`src/rtl/score_ctrl.sv`:
```
// score_ctrl: game FSM with saturating BCD score, hit combo and game-over blink for disp_num.
// Optional LEAD_ZERO_BLANK_EN blanks leading zero digits in PLAY and the OVER on-phase.
module score_ctrl #(
  parameter int PTS_PERFECT = 3,
  parameter int PTS_GOOD    = 1,
  parameter int COMBO_TH    = 10,
  parameter int BLINK_DIV   = 25_000_000
) (
  input  logic        clk,
  input  logic        rst,
  input  logic        game_start,
  input  logic        game_over,
  input  logic        hit_perfect,
  input  logic        hit_good,
  input  logic        miss,
  output logic [15:0] disp_num,
  output logic [3:0]  disp_le,
  output logic [3:0]  disp_point,
  output logic [6:0]  combo
);
  localparam int CW = $clog2(BLINK_DIV);
  typedef enum logic [1:0] {IDLE, PLAY, OVER} state_t;
  state_t         r_state, w_next_state;
  logic [15:0]    r_score;
  logic [6:0]     r_combo;
  logic [CW-1:0]  r_cnt;
  logic           r_phase;
  logic           w_hit, w_bonus, w_event, w_carry;
  logic [4:0]     w_inc_bin;
  logic [7:0]     w_inc_bcd;
  logic [15:0]    w_sum;
  logic [3:0]     w_lz;
  function automatic logic [16:0] bcd_add(input logic [15:0] a, input logic [15:0] b);
    logic [4:0]  s;
    logic        c;
    logic [15:0] r;
    c = 1'b0;
    r = '0;
    for (int k = 0; k < 4; k++) begin
      s = {1'b0, a[4*k+:4]} + {1'b0, b[4*k+:4]} + {4'b0, c};
      c = s > 5'd9;
      r[4*k+:4] = c ? 4'(s - 5'd10) : s[3:0];
    end
    return {c, r};
  endfunction
  assign w_hit     = hit_perfect | hit_good;
  assign w_event   = r_state == PLAY && !game_over && (w_hit | miss);
  assign w_bonus   = 32'(r_combo) >= COMBO_TH;
  assign w_inc_bin = (hit_perfect ? 5'(PTS_PERFECT) : 5'(PTS_GOOD)) << w_bonus;
  assign w_inc_bcd = w_inc_bin > 5'd9 ? {4'd1, 4'(w_inc_bin - 5'd10)} : {4'd0, w_inc_bin[3:0]};
  assign {w_carry, w_sum} = bcd_add(r_score, {8'h00, w_inc_bcd});
  always_comb begin
    w_next_state = r_state;
    if (game_start) w_next_state = PLAY;
    else if (game_over && r_state == PLAY) w_next_state = OVER;
  end
  always_ff @(posedge clk) begin
    if (rst) begin
      r_state <= IDLE;
      r_score <= '0;
      r_combo <= '0;
      r_cnt   <= '0;
      r_phase <= 1'b1;
    end else begin
      r_state <= w_next_state;
      if (game_start) begin
        r_score <= '0;
        r_combo <= '0;
        r_cnt   <= '0;
        r_phase <= 1'b1;
      end else if (w_event) begin
        if (w_hit) begin
          r_score <= w_carry ? 16'h9999 : w_sum;
          r_combo <= r_combo == 7'd99 ? 7'd99 : r_combo + 7'd1;
        end else r_combo <= '0;
      end else if (r_state == OVER) begin
        r_cnt <= r_cnt == CW'(BLINK_DIV - 1) ? '0 : r_cnt + 1'b1;
        if (r_cnt == CW'(BLINK_DIV - 1)) r_phase <= ~r_phase;
      end
    end
  end
  // ones digit is never blanked; each higher digit blanks only if all above it are zero
  assign w_lz[3] = r_score[15:12] == 4'd0;
  assign w_lz[2] = w_lz[3] && r_score[11:8] == 4'd0;
  assign w_lz[1] = w_lz[2] && r_score[7:4] == 4'd0;
  assign w_lz[0] = 1'b0;
  assign disp_num   = r_score;
  assign combo      = r_combo;
  assign disp_point = {r_state == OVER, 2'b00, r_state == PLAY && w_bonus};
`ifdef LEAD_ZERO_BLANK_EN
  assign disp_le = (r_state == OVER && !r_phase) ? 4'b1111 : (r_state != IDLE ? w_lz : 4'b0000);
`else
  assign disp_le = (r_state == OVER && !r_phase) ? 4'b1111 : 4'b0000;
`endif
endmodule

```
`config.mk`:
```
export PLATFORM = ihp-sg13g2
export DESIGN_NAME = score_ctrl
export DESIGN_NICKNAME = d
export VERILOG_FILES = /design/src/rtl/score_ctrl.sv
export SDC_FILE = /design/constraint.sdc
export NUM_CORES = 1
export LEC_CHECK = 0
export ABC_CLOCK_PERIOD_IN_PS = 2900
export BUFFER_PORTS_ARGS = -buffer_cell sg13g2_buf_2
export CAP_MARGIN = 15
export CORE_ASPECT_RATIO = 2
export CORE_MARGIN = 25
export CORE_UTILIZATION = 30
export CTS_CLUSTER_DIAMETER = 40
export DETAILED_ROUTE_END_ITERATION = 10
export PLACE_DENSITY = 0.48
export SKIP_CTS_REPAIR_TIMING = 1
export SLEW_MARGIN = 0
export SYNTH_ARGS = -nofsm -noshare
export SYNTH_HDL_FRONTEND = slang
export SYNTH_SLANG_ARGS = --single-unit
```
`constraint.sdc`:
```
create_clock -name clk -period 2.9 [get_ports clk]
set_clock_uncertainty 0.15 [all_clocks]
set_input_delay 0.435 -clock clk [delete_from_list [all_inputs] [get_ports clk]]
set_output_delay 0.435 -clock clk [all_outputs]
set_load 0.01 [all_outputs]
```
==> run_results.csv, run 1 <==
group,metric,value,unit
run_status,outcome,"finished clean",
clock_tree,cts_buffers,9,
placement,routabilityCongestion,0.526,
clock_tree,clock_latency,0.18,ns
drt,num_vias,2807,
run,cap_violations,0,
synthesis,avgSynthCellArea,15.0,sq um
finish,final_area,6600,sq um
setup_path,r2r_slack,0.91,ns
synthesis,seq_area_frac_synth,0.437,
die,taps,0,
clock_tree,htreeDepth,3,
drt,detail_route.vias_per_cell,5.86,
setup_path,cp_max_fo,8,
die,die_area,36200,sq um
sta,holdWs,0.159,ns
sta,fmax,504,MHz
power_and_ir_drop,power_density,216,nW/um^2
sta,finalHoldViolations,0,
clock_tree,clock_path_buffers,2,
die,dieWidth,148,um
sta,worst_pin_slew,0.531,ns
global_routing,grt_pass1_vias,2778,
global_routing,overflow,0,
global_routing,grt_pass1_wl,18.3,mm
drt,postRouteAntennaNets,0,
setup_path,worstReg2RegEnd,"r_cnt[22]$_SDFFE_PP0P_",
finish,fin_nets,483,
setup_path,ff2ff_path_depth,6,
min_path,hold_path_depth,2,
clock_tree,cts-root-buf,"buf_8",
die,dieHeight,245,um
drt,routed_wl,11.5,mm
finish,num-fill-cells,1257,
placement,dp.final_hpwl,9.20,mm
sta,slew_headroom,0.788,
die,core,18700,sq um
synthesis,synth_area,5710,sq um
power_and_ir_drop,peakVddDrop,2.43,mV
global_routing,antenna_found_initial,0,
drt,drt_first_pass_iters,4,
drt,drc,0,
sta,fin_ws,0.915,ns
drt,wire_per_inst,23.9,um
sta,setup_tns,0,ns
setup_path,crit_path_start,"r_state[1]$_SDFFE_PP0P_",
clock_tree,path_clk_slew,0.03,ns
sta,rsz0062_at_grt,"false",
die,ios,38,
setup_path,crit_type,"reg2reg",
synthesis,ys_warn_count,1,
sta,min_period_over_period,0.685,
placement,place_ws,0.830,ns
finish,syn_to_final_growth,15.5,%
min_path,min_to,"r_state[1]$_SDFFE_PP0P_",
global_routing,track_usage,0.0452,
finish,drive_gt1_frac,0.0981,
clock_tree,cts.sinks,51,
power_and_ir_drop,p_leak,769,nW
clock_tree,cts_tree,"done",
setup_path,reg2reg_from,"r_state[1]$_SDFFE_PP0P_",
synthesis,ys_types,31,
setup_path,cp.required,2.81,ns
sta,slew_viol_final,0,
synthesis,ys_ff_latch,51,
setup_path,crit_path_end_kind,"flop",
sta,period_minus_slack,1.99,ns
placement,place_area,6360,sq um
die,start_util,0.306,
min_path,hp-class,"reg2reg",
global_routing,grt_max_degree,9,
drt,drt_iter0_drc,178,
setup_path,start_kind,"flop",
min_path,hold_start,"r_state[1]$_SDFFE_PP0P_",
sta,setup_viol,0,
sta,drv_fanout,0,
placement,portBuffers,35,
finish,n_antenna_cell,0,
die,rows,51,
synthesis,syn_inst,382,
setup_path,worstPathArrival,1.89,ns
-- per-layer routing --
layer   routed length, um  global-route usage
Metal2               6580               0.123
Metal3               4560              0.0616
Metal4                337             0.00336
Metal5                  0                   0
-- synthesized netlist by cell type --
cell,n,share of area
dfrbpq_1,51,0.44
mux2_1,7,0.022
buf_1,22,0.028
xnor2_1,14,0.036
nor2_1,49,0.062
o21ai_1,25,0.040
and3_1,4,0.0089
or2_1,8,0.013
tiehi,1,0.0013
a221oi_1,5,0.013
nor3_1,10,0.016
nand3_1,20,0.032
nor2b_1,7,0.011
and2_1,11,0.017
or3_1,1,0.0022
nor4_1,6,0.011
a22oi_1,7,0.013
nand4_1,12,0.023
nand2_1,28,0.036
inv_1,15,0.014
xor2_1,17,0.043
nor2b_2,1,0.0022
a21oi_1,24,0.038
a21o_1,10,0.022
buf_4,3,0.0076
or4_1,2,0.0051
nand2b_1,9,0.014
and4_1,6,0.015
nand3b_1,5,0.011
nor3_2,1,0.0029
tielo,1,0.0013
-- through the flow --
step                total power, mW   util  cells
finish                         1.42  0.353    479
global route                   1.48  0.353    479
CTS                            1.44  0.353    479
global placement               1.02  0.340    465
floorplan                      1.00      -    433
detailed placement             1.02  0.340    465
-- worst max path at each step --
stage                     cells after the start                         to  slack, ns
final                                         6     r_cnt[22]$_SDFFE_PP0P_       0.91
after global routing                          6     r_cnt[22]$_SDFFE_PP0P_       0.67
after CTS                                     6     r_cnt[22]$_SDFFE_PP0P_       0.91
after detailed placement                      8  disp_num[14]$_SDFFE_PP0P_       0.83
after global placement                        8  disp_num[14]$_SDFFE_PP0P_       0.86
after floorplan                               7   disp_num[6]$_SDFFE_PP0P_       1.17
-- worst max-delay path, cell delays in order, from the launching register on --
cell and delay [ns]:
dfrbpq_1 0.20, nor2b_2 0.20, nand4_1 0.36, nor4_1 0.53, nand4_1 0.22, xor2_1 0.13, nor2_1 0.06
-- layout by cell type, fill, tap and decap left out, types with 6 or more instances in the layout --
cell	Yosys	routed
a21o_1	10	10
a21oi_1	24	24
a22oi_1	7	7
and2_1	11	11
and4_1	6	6
buf_1	22	21
buf_2	0	36
buf_8	0	9
dfrbpq_1	51	51
inv_1	15	20
mux2_1	7	7
nand2_1	28	28
nand2b_1	9	9
nand3_1	20	20
nand4_1	12	12
nor2_1	49	49
nor2b_1	7	7
nor3_1	10	10
nor4_1	6	6
o21ai_1	25	25
or2_1	8	8
tiehi	1	51
xnor2_1	14	14
xor2_1	17	17
-- layout make-up --
class	count	area (sq um)	area share
clock inverter	5	27.2	0.00413
inverter	15	81.6	0.0124
timing repair buffer	57	479	0.0726
multi-input combinational	289	2910	0.442
sequential	51	2500	0.379
clock buffer	9	212	0.0322
tie	53	385	0.0583
-- sequential cells by signal, summed over array words and instances, names as in the netlist --
| signal | cells |
|---|---|
| combo | 7 |
| disp_num | 16 |
| r_cnt | 25 |
| r_phase | 1 |
| r_state | 2 |
-- kinds of logic (layout without fill, tap and decap cells) --
kind of cell	count (synthesis)	count (layout)	synth area share
buf+inv	40	86	0.0499
flops	51	51	0.437
compound gates	71	71	0.126
other cells	2	53	0.00254
xor+xnor	31	31	0.0788
simple gates	180	180	0.283
mux	7	7	0.0222
-- where the power goes --
part	internal, mW	switching [mW]
clock	0.234	0.180
sequential	0.953	0.00247
combinational	0.0169	0.0372
No activity file was read; power rests on OpenSTA's default activity.
==> run 2, diff against run 1 <==
ABC_CLOCK_PERIOD_IN_PS = 1600   (was 2900)
PLACE_DENSITY = 0.49   (was 0.48)
clock period = 1.6 ns   (was 2.9 ns; I/O delays follow)
==> run_results.csv, run 2 (synthesis results as in run 1) <==
group,metric,value,unit
die,taps,0,
drt,drt_iter0_drc,204,
clock_tree,cts.sinks,51,
setup_path,slowest_stage,"or4_1",
sta,min_period_over_period,0.973,
setup_path,start_kind,"flop",
sta,slew_headroom,0.879,
die,dieHeight,245,um
setup_path,worstPathArrival,1.46,ns
finish,syn_to_final_growth,24.3,%
run_status,outcome,"finished clean",
sta,worst_pin_slew,0.304,ns
global_routing,track_usage,0.0467,
placement,place_ws,-0.0484,ns
finish,num-fill-cells,1275,
run,cap_violations,0,
global_routing,use_metal2,0.128,
sta,setup_tns,0,ns
placement,place_inst,500,
setup_path,crit_path_end_kind,"flop",
finish,fin_nets,532,
clock_tree,cts-root-buf,"buf_8",
setup_path,crit_type,"reg2reg",
min_path,hp-class,"in2reg",
global_routing,antenna_found_initial,0,
sta,fin_ws,0.0426,ns
sta,fmax,642,MHz
finish,drive_gt1_frac,0.131,
die,die_area,36200,sq um
drt,postRouteAntennaNets,0,
drt,num_vias,2968,
drt,drc,0,
finish,mostFrequentLayoutCells,"buf_1 (59), tiehi (51), nor2_1 (49)",
power_and_ir_drop,p_switching,0.400,mW
finish,layout.cells.non_filler,528,
power_and_ir_drop,p_seq_frac,0.668,
global_routing,overflow,0,
power_and_ir_drop,netSwitchingFraction,0.154,
global_routing,busiest_layer,"Metal2",
global_routing,grt_pass1_vias,2980,
sta,holdWs,0.0544,ns
die,rows,51,
global_routing,metal4_usage,0.00274,
placement,routabilityCongestion,0.528,
clock_tree,cts_tree,"done",
setup_path,ff2ff_path_depth,8,
min_path,hold_start,"rst",
setup_path,cp.depth,8,
die,start_util,0.306,
clock_tree,cts_buffers,9,
drt,detail_route.vias_per_cell,5.62,
sta,setup_viol,0,
clock_tree,htreeDepth,3,
finish,regMostFlops,"r_cnt",
setup_path,cp_max_fo,7,
setup_path,cp_cell_sequence,"or4_1, a221oi_1, o21ai_1, buf_8, buf_1, mux2_1, mux2_1, o21ai_1",
power_and_ir_drop,p_leak,734,nW
clock_tree,clock_latency,0.18,ns
drt,drt_first_pass_iters,4,
sta,finalHoldViolations,0,
power_and_ir_drop,power.share.clock,0.288,
setup_path,cp.buffers_inverters,2,
setup_path,cpPeakStageDelay,0.20,ns
power_and_ir_drop,peakVddDrop,2.67,mV
die,dieWidth,148,um
power_and_ir_drop,power_density,365,nW/um^2
finish,n_antenna_cell,0,
power_and_ir_drop,internal_power,2.19,mW
setup_path,crit_path_start,"disp_num[1]$_SDFFE_PP0P_",
finish,seq_area,2500,sq um
sta,period_minus_slack,1.56,ns
setup_path,cp.required,1.50,ns
min_path,hold_path_depth,2,
clock_tree,path_clk_slew,0.03,ns
sta,rsz0062_at_grt,"true",
setup_path,reg2reg_from,"disp_num[1]$_SDFFE_PP0P_",
finish,multi_input_area,2970,sq um
placement,dp.final_hpwl,9.46,mm
die,ios,38,
drt,wire_per_inst,22.3,um
drt,routed_wl,11.8,mm
clock_tree,clock_path_buffers,2,
finish,final_common_cell,"buf_1",
sta,drv_fanout,0,
sta,slew_viol_final,0,
global_routing,grt_pass1_wl,19.0,mm
placement,portBuffers,35,
finish,final_core_util,0.380,
power_and_ir_drop,comb_power_share,0.044,
finish,largest_reg_flops,25,
setup_path,cp_top_family,"compound AO/OA/AOI/OAI gates",
global_routing,grt_use_metal3,0.0631,
die,core,18700,sq um
global_routing,grt_max_degree,9,
-- run 2: changes by cell type in the layout (fill, tap and decap cells not counted), sizes merged --
cell  delta
buf     +49
-- run 2: path summary, 6_finish.rpt --
| path | slack (ns) | to |
|---|---|---|
| worst max-delay path | 0.04 | disp_num[9]$_SDFFE_PP0P_ |
| worst min-delay path | 0.05 | r_state[0]$_SDFFE_PP0P_ |
| worst max register to register | 0.04 | disp_num[9]$_SDFFE_PP0P_ |
| worst min register to register | 0.17 | r_state[1]$_SDFFE_PP0P_ |
-- run 2: area by class of cell --
type / count / area share
clock buffer: 9 / 0.0299
clock inverter: 5 / 0.00383
inverter: 15 / 0.0115
multi-input combinational: 289 / 0.418
sequential: 51 / 0.353
tie: 53 / 0.0542
timing repair buffer: 106 / 0.130
-- run 2: worst register-to-register path, delay by kind of cell, from the launching register on --
kind,cells,stage delay (ns)
AOI/OAI and AO/OA,3,0.42
muxes,2,0.26
buffers and inverters,2,0.21
and+or+nand+nor,1,0.20
DFF,1,0.19
-- run 2: through the flow --
stage,total power [mW],area [sq um]
floorplan,1.82,6080
global placement,1.86,6670
detailed placement,1.86,6670
CTS,2.62,6910
global route,2.69,7100
finish,2.59,7100
-- run 2: layer usage --
metal / part of all wire / wire, um
Metal2: 0.57 / 6760
Metal3: 0.38 / 4460
Metal4: 0.049 / 579
Metal5: 0 / 0
-- run 2: power groups by stage --
stage | clock, mW | combinational (mW) | sequential (mW)
after global routing | 0.826 | 0.130 | 1.73
final | 0.748 | 0.113 | 1.73
after global placement | 0 | 0.110 | 1.75
after CTS | 0.782 | 0.110 | 1.73
after floorplan | 0 | 0.0684 | 1.75
after detailed placement | 0 | 0.110 | 1.75
==> run 3, diff against run 2 <==
CTS_BUF_LIST = sg13g2_buf_16   (was default)
GPL_TIMING_DRIVEN = 0   (was default)
TNS_END_PERCENT = 20   (was default)
==> run_results.csv, run 3 (synthesis results as in run 1) <==
group,metric,value,unit
run_status,outcome,"finished, violations left",
run_status,failed_checks,"setup timing",
finish,n_antenna_cell,0,
die,die_area,36200,sq um
finish,largest_reg_flops,25,
placement,dp.final_hpwl,10.1,mm
run,cap_violations,0,
clock_tree,htreeDepth,3,
sta,period_minus_slack,1.74,ns
die,ios,38,
die,taps,0,
setup_path,crit_path_end_kind,"flop",
sta,slew_headroom,0.872,
clock_tree,path_clk_slew,0.02,ns
drt,drc,0,
die,dieHeight,245,um
finish,final_common_cell,"tiehi",
finish,regMostFlops,"r_cnt",
sta,fin_ws,-0.141,ns
sta,rsz0062_at_grt,"true",
drt,detail_route.vias_per_cell,5.81,
power_and_ir_drop,power_density,424,nW/um^2
placement,routabilityCongestion,0.528,
clock_tree,cts.sinks,51,
clock_tree,cts-root-buf,"buf_16",
die,rows,51,
clock_tree,clock_latency,0.17,ns
clock_tree,clock_path_buffers,2,
drt,wire_per_inst,24.8,um
clock_tree,cts_tree,"done",
setup_path,start_kind,"flop",
sta,slew_viol_final,0,
drt,drt_first_pass_iters,4,
placement,place_inst,485,
min_path,hp-class,"in2reg",
setup_path,cp_max_fo,6,
finish,final_core_util,0.390,
sta,worst_pin_slew,0.320,ns
global_routing,antenna_found_initial,0,
drt,postRouteAntennaNets,0,
sta,fmax,574,MHz
global_routing,track_usage,0.0490,
sta,finalHoldViolations,0,
placement,portBuffers,35,
die,core,18700,sq um
power_and_ir_drop,peakVddDrop,5.73,mV
finish,layout.cells.non_filler,519,
finish,fin_nets,523,
global_routing,grt_max_degree,9,
setup_path,worstPathArrival,1.62,ns
setup_path,cp.required,1.48,ns
global_routing,grt_pass1_wl,19.5,mm
finish,mostFrequentLayoutCells,"tiehi (51), nor2_1 (49), dfrbpq_1 (47)",
drt,drt_iter0_drc,229,
power_and_ir_drop,p_leak,735,nW
sta,drv_fanout,0,
finish,syn_to_final_growth,27.7,%
global_routing,overflow,0,
drt,routed_wl,12.9,mm
die,dieWidth,148,um
sta,min_period_over_period,1.09,
die,start_util,0.306,
global_routing,grt_pass1_vias,2842,
finish,drive_gt1_frac,0.152,
setup_path,crit_type,"reg2reg",
sta,setup_viol,13,
drt,num_vias,3016,
clock_tree,cts_buffers,9,
[run 3: changes by cell type in the layout (fill, tap and decap cells not counted), moves of 3 or more]
| cell | delta |
|---|---|
| buf_1 | -14 |
| buf_8 | -8 |
| buf_4 | +3 |
| buf_16 | +9 |
[run 3: report_power, final]
part | switching [mW] | internal [mW]
clock | 0.401 | 0.827
combinational | 0.0801 | 0.0466
sequential | 0.00349 | 1.73
[run 3: worst paths after layout]
check | startpoint | end | slack (ns) | cells past startpoint
worst max-delay path | disp_num[1]$_SDFFE_PP0P_ | disp_num[2]$_SDFFE_PP0P_ | -0.14 | 12
worst min-delay path | rst | r_state[0]$_SDFFE_PP0P_ | 0.06 | 2
worst max register to register | disp_num[1]$_SDFFE_PP0P_ | disp_num[2]$_SDFFE_PP0P_ | -0.14 | 12
worst min register to register | disp_num[5]$_SDFFE_PP0P_ | disp_num[5]$_SDFFE_PP0P_ | 0.14 | 2
[run 3: through the flow]
stage                     area (sq um)  power [mW]  TNS [ns]  hold WS [ns]  setup WS [ns]
after global placement            6400        1.85     -8.68         0.143         -0.605
after CTS                         6960        3.10    -11.50        0.0417         -0.702
final                             7290        3.09     -1.04        0.0558         -0.141
after detailed placement          6520        1.86    -11.83         0.143         -0.701
after floorplan                   6080        1.82         0         0.130        0.00372
after global routing              7290        3.18     -2.75        0.0509         -0.230
[run 3: layer usage]
layer / up-vias / wire (um) / track usage
Metal1: 1571 / - / -
Metal2: 1326 / 7190 / 0.141
Metal3: 117 / 4790 / 0.0639
Metal4: 2 / 913 / 0
Metal5: - / 5 / 0
[run 3: cell type report]
cell class | count | area, sq um
Sequential cell | 51 | 2510
Tie cell | 53 | 385
Timing Repair Buffer | 72 | 673
Clock inverter | 5 | 27.2
Inverter | 15 | 81.6
Buffer | 25 | 225
Fill cell | 1238 | 11400
Clock buffer | 9 | 408
Multi-Input combinational cell | 289 | 2990
[run 3: worst max-delay path, cell delays in order (launching register included)]
cell,delay (ns)
dfrbpq_2,0.19
buf_8,0.08
or4_1,0.16
a221oi_1,0.14
buf_2,0.14
o21ai_1,0.07
buf_4,0.09
buf_8,0.07
o21ai_1,0.10
buf_2,0.12
buf_8,0.07
nand4_1,0.10
a21oi_1,0.12
